### config.mk
export PLATFORM = asap7
export DESIGN_NAME = axi4_lite_read_arbiter
export DESIGN_NICKNAME = d
export VERILOG_FILES = /design/src/rtl/axi4_lite_read_arbiter.sv
export SDC_FILE = /design/constraint.sdc
export NUM_CORES = 1
export LEC_CHECK = 0
export BUFFER_PORTS_ARGS = -buffer_cell BUFx2_ASAP7_75t_R
export CAP_MARGIN = 10
export CORE_ASPECT_RATIO = 0.5
export CORE_UTILIZATION = 50
export CORNER = BC
export DETAILED_ROUTE_END_ITERATION = 6
export PLACE_DENSITY = 0.79
export SYNTH_ARGS = -nofsm -noshare
export SYNTH_HDL_FRONTEND = slang
export SYNTH_SLANG_ARGS = --single-unit
### constraint.sdc
# times in ps, capacitances in fF
create_clock -name clk -period 210 [get_ports clk]
set_input_delay 21 -clock clk [delete_from_list [all_inputs] [get_ports clk]]
set_output_delay 21 -clock clk [all_outputs]
set_load 1 [all_outputs]
### src/rtl/axi4_lite_read_arbiter.sv
// Two-requester round-robin arbiter in front of a single AXI4-Lite read master.
// One read is in flight at a time. A WAIT-phase timeout completes the read with an error response.
module axi4_lite_read_arbiter #(
  parameter int unsigned ADDR_WIDTH     = 32,
  parameter int unsigned DATA_WIDTH     = 32,
  parameter int unsigned TIMEOUT_CYCLES = 256
) (
  input  logic                  clk,
  input  logic                  rst_n,
  input  logic                  req0_valid,
  input  logic [ADDR_WIDTH-1:0] req0_addr,
  output logic                  req0_ready,
  input  logic                  req1_valid,
  input  logic [ADDR_WIDTH-1:0] req1_addr,
  output logic                  req1_ready,
  output logic                  rsp0_valid,
  output logic                  rsp0_err,
  output logic                  rsp1_valid,
  output logic                  rsp1_err,
  output logic [DATA_WIDTH-1:0] rsp_rdata,
  output logic                  read_start,
  output logic [ADDR_WIDTH-1:0] read_addr,
  input  logic                  read_busy,
  input  logic [DATA_WIDTH-1:0] read_data
);

  // The counter only has to reach TIMEOUT_CYCLES-1, so it is sized for that value.
  localparam int unsigned CNT_W    = (TIMEOUT_CYCLES > 1) ? $clog2(TIMEOUT_CYCLES) : 1;
  localparam int unsigned CNT_LAST = (TIMEOUT_CYCLES == 0) ? 0 : TIMEOUT_CYCLES - 1;
  localparam logic [CNT_W-1:0] CNT_MAX = CNT_W'(CNT_LAST);
  localparam bit TMO_EN = (TIMEOUT_CYCLES != 0);

  typedef enum logic [1:0] {
    IDLE  = 2'd0,
    ISSUE = 2'd1,
    WAIT  = 2'd2,
    RESP  = 2'd3
  } state_t;

  state_t                 state_q, state_d;
  logic                   last_q, last_d;
  logic                   id_q, id_d;
  logic [ADDR_WIDTH-1:0]  addr_q, addr_d;
  logic [CNT_W-1:0]       cnt_q, cnt_d;
  logic [DATA_WIDTH-1:0]  rdata_d;
  logic                   start_d;
  logic [ADDR_WIDTH-1:0]  raddr_d;
  logic                   v0_d, v1_d, e0_d, e1_d;
  logic                   pick1;

  // Next-state, grant and registered-output staging
  always_comb begin
    state_d    = state_q;
    last_d     = last_q;
    id_d       = id_q;
    addr_d     = addr_q;
    cnt_d      = cnt_q;
    rdata_d    = rsp_rdata;
    start_d    = 1'b0;
    raddr_d    = '0;
    v0_d       = 1'b0;
    v1_d       = 1'b0;
    e0_d       = 1'b0;
    e1_d       = 1'b0;
    req0_ready = 1'b0;
    req1_ready = 1'b0;
    pick1      = 1'b0;

    unique case (state_q)
      IDLE: begin
        // The ready strobe is combinational, so it is held low while reset is asserted.
        if (rst_n && !read_busy && (req0_valid || req1_valid)) begin
          pick1      = req1_valid && (!req0_valid || !last_q);
          req0_ready = !pick1;
          req1_ready = pick1;
          id_d       = pick1;
          last_d     = pick1;
          addr_d     = pick1 ? req1_addr : req0_addr;
          start_d    = 1'b1;
          raddr_d    = pick1 ? req1_addr : req0_addr;
          state_d    = ISSUE;
        end
      end
      ISSUE: begin
        cnt_d   = '0;
        state_d = WAIT;
      end
      WAIT: begin
        if (!read_busy) begin
          rdata_d = read_data;
          v0_d    = !id_q;
          v1_d    = id_q;
          state_d = RESP;
        end else if (TMO_EN && (cnt_q == CNT_MAX)) begin
          // Give up on the transaction; its late data will be dropped.
          rdata_d = '0;
          v0_d    = !id_q;
          v1_d    = id_q;
          e0_d    = !id_q;
          e1_d    = id_q;
          state_d = RESP;
        end else if (cnt_q != CNT_MAX) begin
          cnt_d = cnt_q + CNT_W'(1);
        end
      end
      RESP: begin
        state_d = IDLE;
      end
      default: begin
        state_d = IDLE;
      end
    endcase
  end

  // State and output registers
  always_ff @(posedge clk or negedge rst_n) begin
    if (!rst_n) begin
      state_q    <= IDLE;
      last_q     <= 1'b1;
      id_q       <= 1'b0;
      addr_q     <= '0;
      cnt_q      <= '0;
      rsp_rdata  <= '0;
      read_start <= 1'b0;
      read_addr  <= '0;
      rsp0_valid <= 1'b0;
      rsp1_valid <= 1'b0;
      rsp0_err   <= 1'b0;
      rsp1_err   <= 1'b0;
    end else begin
      state_q    <= state_d;
      last_q     <= last_d;
      id_q       <= id_d;
      addr_q     <= addr_d;
      cnt_q      <= cnt_d;
      rsp_rdata  <= rdata_d;
      read_start <= start_d;
      read_addr  <= raddr_d;
      rsp0_valid <= v0_d;
      rsp1_valid <= v1_d;
      rsp0_err   <= e0_d;
      rsp1_err   <= e1_d;
    end
  end

endmodule

==> results of run 1 <==
==> cell type report <==
class                   count  share of cell area (%)
clock buffers              13                   2.015
clock inverters             3                  0.2979
inverters                  83                   4.363
multi-input cells         183                   22.03
flip-flops and latches     81                   36.90
well taps                  54                   1.892
tie cells                  81                   4.258
repair buffers            317                   28.25
==> state kept, by name (all words and copies together) (netlist names) <==
signal / cells
read_addr: 32
rsp_rdata: 32
cnt_q: 8
state_q: 2
id_q: 1
last_q: 1
read_start: 1
rsp0_err: 1
rsp0_valid: 1
rsp1_err: 1
rsp1_valid: 1
==> what timing repair did <==
action,4_1_cts,5_1_grt
endpoints found under the setup margin,2,1
pin swaps,1,1
gates cloned,0,1
resized for setup,1,0
hold endpoints to repair,70,0
setup buffers,2,5
hold buffers,130,0
==> power by group through the flow <==
stage | logic (W) | clock network [W] | registers, W
3_5_place_dp | 0.000717 | 0 | 0.000763
2_1_floorplan | 0.000499 | 0 | 0.000754
4_1_cts | 0.000786 | 0.000411 | 0.000748
5_1_grt | 0.000849 | 0.000425 | 0.000756
6_report | 0.000809 | 0.000406 | 0.000748
3_3_place_gp | 0.000712 | 0 | 0.000760
==> worst min-delay path, delay by kind of cell <==
kind                   cells  cell delay (ps)
buffers and inverters      3               51
==> per-layer routing <==
layer | wire (microns) | up-vias | part of all wire, %
M2 | 420 | 2501 | 31
M6 | 0 | 0 | 0
M5 | 90 | 0 | 6.7
M7 | 0 | - | 0
M1 | - | 1884 | -
M3 | 654 | 382 | 49
M4 | 171 | 110 | 13
==> cell families after synthesis <==
kind of cell	after synthesis	share of synthesized area (%)
AO/OA/AOI/OAI	80	16.40
other	1	0.08054
buffers and inverters	104	9.960
AND/OR/NAND/NOR	103	17.02
flip-flops	81	56.54
==> per-stage QoR <==
step	util (%)	cells
after floorplan	-	449
after global placement	66.26	661
after detailed placement	66.26	661
after CTS	77.23	809
after global routing	77.71	815
final	77.71	815
==> cells in the final DEF (no fill, tap or decap), types with 2 or more instances in the layout <==
| cell | instances |
|---|---|
| DFFASRHQNx1 | 81 |
| AND2x2 | 70 |
| BUFx8 | 3 |
| BUFx3 | 12 |
| OR4x1 | 3 |
| OR2x2 | 4 |
| AO21x1 | 3 |
| NAND2x1 | 2 |
| BUFx2 | 302 |
| AND4x1 | 4 |
| AO221x1 | 5 |
| INVx1 | 83 |
| AND3x1 | 8 |
| TIEHIx1 | 81 |
| NOR2x1 | 7 |
| BUFx4 | 9 |
| OAI21x1 | 5 |
| AO32x1 | 33 |
| INVx4 | 2 |
| OA21x2 | 33 |
| BUFx6f | 3 |
==> worst paths after layout <==
| check | start | end | cells past startpoint |
|---|---|---|---|
| worst max-delay path | cnt_q[0] | rsp_rdata[6] | 4 |
| worst min-delay path | rst_n | rsp_rdata[11] | 3 |
| worst max register to register | cnt_q[0] | rsp_rdata[6] | 4 |
| worst min register to register | cnt_q[7] | cnt_q[7] | 1 |
| max in group asynchronous | rst_n | last_q | 3 |
| min in group clk | req1_valid | id_q | 4 |
==> flow_summary.toml, run 1 <==
[yosys]
synthTopCellsByCount = "INVx1 (83), DFFASRHQNx1 (81), AND2x2 (70)"
synth_most_common_cell = "INVx1"
synth_seq_cells = 81
synth_area_sq_um = 54.31
synth.top_cell.area_share_pct = 56.54
ys.warnings.count = 1
async_flop_share_pct = 100.0
ys_types = 24
synthCells = 369
seq_area_frac_synth_pct = 56.54
synthFlopType = "DFFASRHQNx1"
syn_area_per_cell_sq_um = 0.1472
synth_top_area_cell = "DFFASRHQNx1"
synth_area_leaders = "DFFASRHQNx1 (57%), AND2x2 (11%), AO32x1 (7.1%), INVx1 (6.7%), OA21x2 (6.2%)"

[global_route]
grt_overflow = 0
grt_pass1_wl_microns = 2187
grt_use_m4_pct = 4.924
busiest_layer = "M3"
grt_pass1_vias = 4852
use_m3_pct = 21.94
m2_usage_pct = 21.32
grtUsageTotal_pct = 10.71
grt_max_degree = 82

[die]
ios = 172
core-area_sq_um = 107.1
die_h_microns = 9.370
initial_core_util_pct = 50.72
rows = 27
fp.dieArea_sq_um = 156.8
die_x_microns = 16.74

[clock_network]
cts_tree = "done"
cts_buffers = 9
clkLatencyLatePin_ps = 47
cts_max_level = 3
clockRootBuffer = "BUFx4"
cts.sinks = 81
cts.clk_slew.worst_paths_ps = 18
clk_path_buf_depth = 2

[setup_path]
required_ps = 253
cp_cell_sequence = "OR4x1 -> OAI21x1 -> NAND2x2 -> AO32x1"
max_stage_delay_ps = 57
critPathKind = "register to register"
start_kind = "register"
critPathSlowestCell = "DFFASRHQNx1"
cp.arrival_ps = 244
cp_max_fo = 32
rrSetupSlack_ps = 9
worst_setup_path_end_kind = "register"
cp.buffers_inverters = 0
critPathTopFamily = "simple AND/OR/NAND/NOR gates"

[hold_path]
hold_path_class = "primary input to asynchronous set/reset pin"

[placement]
dpl_worst_slack_ps = 20.92
place_area_sq_um = 70.95
portBuffers = 171
dp_hpwl_microns = 860.3
gp_congestion = 0.5430

[layout]
syn2layout_area_growth_pct = 53.21
stdcell_area_sq_um = 83.21
drive_gt1_share_pct = 58.21
nNetsFinal = 857
regArea_sq_um = 30.71
n_antenna_cell = 0
multi_input_area_sq_um = 18.33
nFillCells = 549

[timing]
slew_headroom_pct = 51.50
tightestPinTransition_ps = 155.2
setup_slack_ps = 9.002
period_needed_ps = 201.0
min_period_over_period_pct = 95.71
finalHoldViolCount = 1
rsz0062_at_grt = "no"
tns_ps = 0
fmax_ghz = 4.975
setup_viol = 0
slew_violations = 0
holdWs_ps = -0.8393
clock_skew_ps = 2.526

[status]
status = "complete, but fails checks"
violations = "hold timing"

[drt]
avgRoutedWirePerCell_microns = 1.640
ant_nets = 0
avgViaCountPerCell = 5.984
routed_wl_microns = 1337
drt_iter0_drc = 90
drc = 0
drt-pass1-iter-count = 4
routed-via-count = 4877

[power_and_ir_drop]
p_int_w = 0.001305
vdd.ir_drop.worst_mv = 8.258
leakage_nw = 41.88
totalPowerFinal_w = 0.001964
p_clk_share_pct = 20.7
p_comb_share_pct = 41.2
swShare_pct = 33.54
p_switching_w = 0.0006585
power_frac_seq_pct = 38.1
power.density_mw_per_mm2 = 23600

[job]
cap_viol_max_count = 0
(Power assumes the default switching activity.)
==> run 2, diff against run 1 <==
--- a/config.mk
+++ b/config.mk
@@ -12,6 +12,7 @@
 export CORNER = BC
 export DETAILED_ROUTE_END_ITERATION = 6
 export PLACE_DENSITY = 0.79
+export RECOVER_POWER = 100
 export SYNTH_ARGS = -nofsm -noshare
 export SYNTH_HDL_FRONTEND = slang
 export SYNTH_SLANG_ARGS = --single-unit
==> flow_summary.toml, run 2 (synthesis results as in run 1) <==
[status]
status = "completed"

[die]
die_h_microns = 9.370
initial_core_util_pct = 50.72
fp.dieArea_sq_um = 156.8
ios = 172
rows = 27
die_x_microns = 16.74
core-area_sq_um = 107.1

[power_and_ir_drop]
leakage_nw = 41.61
power.density_mw_per_mm2 = 23600
vdd.ir_drop.worst_mv = 8.154
totalPowerFinal_w = 0.001960

[timing]
rsz0062_at_grt = "no"
setup_viol = 0
period_needed_ps = 200.4
fmax_ghz = 4.990
clock_skew_ps = 2.525
setup_slack_ps = 9.593
finalHoldViolCount = 0
slew_violations = 0
min_period_over_period_pct = 95.43
slew_headroom_pct = 5.759
tightestPinTransition_ps = 301.6

[setup_path]
r2r-start = "cnt_q[0]"
rrSetupSlack_ps = 11
start_kind = "register"
critPathKind = "register to output port"
required_ps = 189
critPathTopFamily = "flip-flops"
rr_worst_depth = 4
regToRegEndpoint = "rsp_rdata[4]"
max_stage_delay_ps = 51
cp.arrival_ps = 179
worst_setup_path_end_kind = "output port"
cp.buffers_inverters = 2
cp_cell_sequence = "AND5x2 -> BUFx6f -> AND2x2 -> BUFx2"
critPathSlowestCell = "DFFASRHQNx1"
cp_max_fo = 5

[placement]
place_area_sq_um = 70.95
dpl_worst_slack_ps = 20.92
dp_hpwl_microns = 860.3
place_inst = 661
portBuffers = 171
gp_congestion = 0.5430

[layout]
layout_commonest_cell = "BUFx2"
fin_util_pct = 77.56
n_antenna_cell = 0
drive_gt1_share_pct = 58.08
stdcell_area_sq_um = 83.05
final_cell_mix = "BUFx2 (308), INVx1 (83), DFFASRHQNx1 (81), TIEHIx1 (81), AND2x2 (70)"
final_cells = 815
nNetsFinal = 857
syn2layout_area_growth_pct = 52.91
reg_top3 = "read_addr (32), rsp_rdata (32), cnt_q (8)"

[drt]
ant_nets = 0
routed_wl_microns = 1341
avgRoutedWirePerCell_microns = 1.645
drt-pass1-iter-count = 4
drc = 0
routed-via-count = 4900
drt_iter0_drc = 61
avgViaCountPerCell = 6.012

[hold_path]
hold_depth = 4
min_from = "req1_valid"
hold_end = "id_q"
hold_path_class = "primary input to register"

[global_route]
grt_pass1_wl_microns = 2187
grt_overflow = 0
grt_max_degree = 82
grtUsageTotal_pct = 10.71
grt_pass1_vias = 4852

[clock_network]
clk_path_buf_depth = 2
cts_tree = "done"
cts_max_level = 3
cts.sinks = 81
clockRootBuffer = "BUFx4"
cts.clk_slew.worst_paths_ps = 18
clkLatencyLatePin_ps = 47
cts_buffers = 9

[job]
cap_viol_max_count = 0
-- run 2: cell count changes in the layout (fill, tap and decap cells not counted) --
cell and delta:
BUFx2 +6, OR3x2 -1, OR3x1 +1, BUFx6f -1, BUFx3 -5
-- run 2: layout make-up --
| cell class | count | area [sq um] |
|---|---|---|
| fill | 554 | 24.03 |
| timing repair buffer | 317 | 23.36 |
| inverter | 83 | 3.630 |
| tap | 54 | 1.575 |
| sequential | 81 | 30.71 |
| multi-input combinational | 183 | 18.31 |
| clock buffer | 13 | 1.677 |
| clock inverter | 3 | 0.2479 |
| tie | 81 | 3.543 |
-- run 2: tightest hold or removal path, delay by kind of cell --
kind	cells	cell delay, ps
compound gates	2	20
buf+inv	1	12
simple gates	1	12
-- run 2: routing by layer --
metal  vias up  global-route usage [%]  routed length [microns]  share of wire [%]
M5           0                   4.456                       90                6.7
M2        2501                   21.32                      415                 31
M3         405                   21.94                      657                 49
M1        1884                       -                        -                  -
M6           0                       0                        0                  0
M4         110                   4.924                      178                 13
M7           -                       0                        0                  0
-- run 2: power by group --
group / switching [W] / leakage (nW) / total, W / internal, W
logic: 0.000385 / 31.4 / 0.000804 / 0.000420
clock network: 0.000199 / 1.55 / 0.000406 / 0.000206
registers: 0.0000738 / 8.66 / 0.000749 / 0.000676
-- run 2: worst max path at each step --
| stage | startpoint | endpoint | slack (ps) | depth (start not counted) |
|---|---|---|---|---|
| 2_1_floorplan | cnt_q[0] | rsp_rdata[26] | 42 | 5 |
| 3_3_place_gp | cnt_q[0] | rsp_rdata[17] | 24 | 4 |
| 3_5_place_dp | cnt_q[0] | rsp_rdata[15] | 21 | 4 |
| 4_1_cts | state_q[1] | req0_ready | -2 | 4 |
| 5_1_grt | state_q[1] | req0_ready | 4 | 4 |
| 6_report | state_q[1] | req0_ready | 10 | 4 |
-- run 2: stage by stage --
step / hold slack, ps / setup TNS [ps]
finish: 5.689 / 0
global route: 4.898 / 0
CTS: 4.904 / -1.841
detailed placement: 38.14 / 0
global placement: 37.96 / 0
floorplan: -4.792 / 0
-- run 2: timing repair --
item                                    CTS  global route
pin swaps                                 1             1
resized for setup                         1             0
cloned                                    0             1
endpoints found under the setup margin    2             1
setup buffers                             2             5
hold buffers                            130             0
endpoints found under the hold margin    70             0
==> run 3, diff against run 2 <==
--- a/config.mk
+++ b/config.mk
@@ -8,11 +8,12 @@
 export BUFFER_PORTS_ARGS = -buffer_cell BUFx2_ASAP7_75t_R
 export CAP_MARGIN = 10
 export CORE_ASPECT_RATIO = 0.5
+export CORE_MARGIN = 0.5
 export CORE_UTILIZATION = 50
 export CORNER = BC
 export DETAILED_ROUTE_END_ITERATION = 6
-export PLACE_DENSITY = 0.79
-export RECOVER_POWER = 100
+export PLACE_DENSITY = 0.89
+export RECOVER_POWER = 25
 export SYNTH_ARGS = -nofsm -noshare
 export SYNTH_HDL_FRONTEND = slang
 export SYNTH_SLANG_ARGS = --single-unit
==> flow_summary.toml, run 3 (synthesis results as in run 1) <==
[status]
status = "completed"

[die]
core-area_sq_um = 107.1
initial_core_util_pct = 50.72
die_h_microns = 8.370
rows = 27
fp.dieArea_sq_um = 131.7
ios = 172
die_x_microns = 15.74

[power_and_ir_drop]
leakage_nw = 40.84
power.density_mw_per_mm2 = 22900
vdd.ir_drop.worst_mv = 7.636

[hold_path]
hold_path_class = "primary input to register"

[layout]
n_antenna_cell = 0
nNetsFinal = 852
nFillCells = 489
syn2layout_area_growth_pct = 51.30
multi_input_area_sq_um = 18.33
layout_commonest_cell = "BUFx2"
stdcell_area_sq_um = 82.17
drive_gt1_share_pct = 57.88
final_cell_mix = "BUFx2 (303), INVx1 (83), DFFASRHQNx1 (81), TIEHIx1 (81), AND2x2 (70)"
reg_top3 = "read_addr (32), rsp_rdata (32), cnt_q (8)"
regArea_sq_um = 30.71

[setup_path]
cp_max_fo = 10
cp.arrival_ps = 183
start_kind = "register"
critPathKind = "register to output port"
required_ps = 189
worst_setup_path_end_kind = "output port"

[clock_network]
clockRootBuffer = "BUFx4"
cts.sinks = 81
cts_max_level = 3
cts_buffers = 9
clkLatencyLatePin_ps = 48
cts_tree = "done"
cts.clk_slew.worst_paths_ps = 18
clk_path_buf_depth = 2

[drt]
drt_iter0_drc = 128
wl_m4_microns = 155
wl_m3_microns = 686
avgViaCountPerCell = 6.063
routed-via-count = 4905
routed_wl_microns = 1293
drc = 0
wl_m2_microns = 359
avgRoutedWirePerCell_microns = 1.598
ant_nets = 0
drt-pass1-iter-count = 4

[timing]
fmax_ghz = 4.896
slew_headroom_pct = 0.1647
min_period_over_period_pct = 97.27
slew_violations = 0
rsz0062_at_grt = "no"
clock_skew_ps = 3.433
tns_ps = 0
setup_viol = 0
tightestPinTransition_ps = 319.5
finalHoldViolCount = 0
period_needed_ps = 204.3

[global_route]
grt_pass1_wl_microns = 2036
grtUsageTotal_pct = 12.30
grt_overflow = 0
grt_max_degree = 82
grt_pass1_vias = 4814

[job]
cap_viol_max_count = 0

[placement]
portBuffers = 171
gp_congestion = 0.5578
place_area_sq_um = 70.95
dp_hpwl_microns = 811.7
[run 3: changes by cell type in the layout (fill, tap and decap cells not counted), sizes merged]
cell,change
BUF,-8
INV,+2
[run 3: cell type report]
cell class                      instances  area share [%]
Multi-Input combinational cell        183           22.30
Sequential cell                        81           37.37
Inverter                               83           4.418
Tap cell                               54           1.916
Timing Repair Buffer                  312           28.00
Clock inverter                          5          0.4791
Tie cell                               81           4.312
Clock buffer                           10           1.207
[run 3: final timing paths]
kind | from | endpoint | slack, ps | cells past startpoint
min in group asynchronous | rst_n | rsp_rdata[8] | 40 | 3
worst min register to register | cnt_q[7] | cnt_q[7] | 42 | 1
worst max-delay path | state_q[0] | req1_ready | 6 | 4
worst min-delay path | req1_valid | id_q | 4 | 4
max in group asynchronous | rst_n | last_q | 35 | 3
worst max register to register | cnt_q[0] | rsp_rdata[4] | 11 | 4
[run 3: what timing repair did]
action,CTS,global route
endpoints found under the setup margin,2,1
hold buffers,130,0
hold endpoints to repair,78,0
gates resized for setup,1,0
pin swaps,0,1
setup buffers,1,2
[run 3: critical path, stage by stage (launching register included)]
cell,delay [ps]
DFFASRHQNx1,47
AND5x2,44
NAND2x1,17
INVx1,11
BUFx2,15
[run 3: routing by layer]
layer / track usage (%) / part of all wire [%] / vias up
M1: - / - / 1873
M2: 23.03 / 28 / 2476
M3: 27.87 / 53 / 421
M4: 3.734 / 12 / 135
M5: 5.298 / 7.1 / 0
M6: 0 / 0 / 0
M7: 0 / 0 / -
[run 3: report_power, final]
| part | internal [W] | switching, W | total, W |
|---|---|---|---|
| combinational | 0.000418 | 0.000388 | 0.000806 |
| clock | 0.000122 | 0.000205 | 0.000327 |
| sequential | 0.000675 | 0.0000735 | 0.000749 |
[run 3: per-stage QoR]
step	setup slack, ps	power (W)	hold slack, ps	util, %	cells
3_3_place_gp	24.25	0.001467	37.98	66.26	661
3_5_place_dp	21.48	0.001480	38.16	66.26	661
6_report	5.743	0.001882	4.014	76.74	809
2_1_floorplan	42.49	0.001254	-4.792	-	449
5_1_grt	0.3565	0.001937	3.116	76.74	809
4_1_cts	0.6279	0.001859	9.229	76.65	807
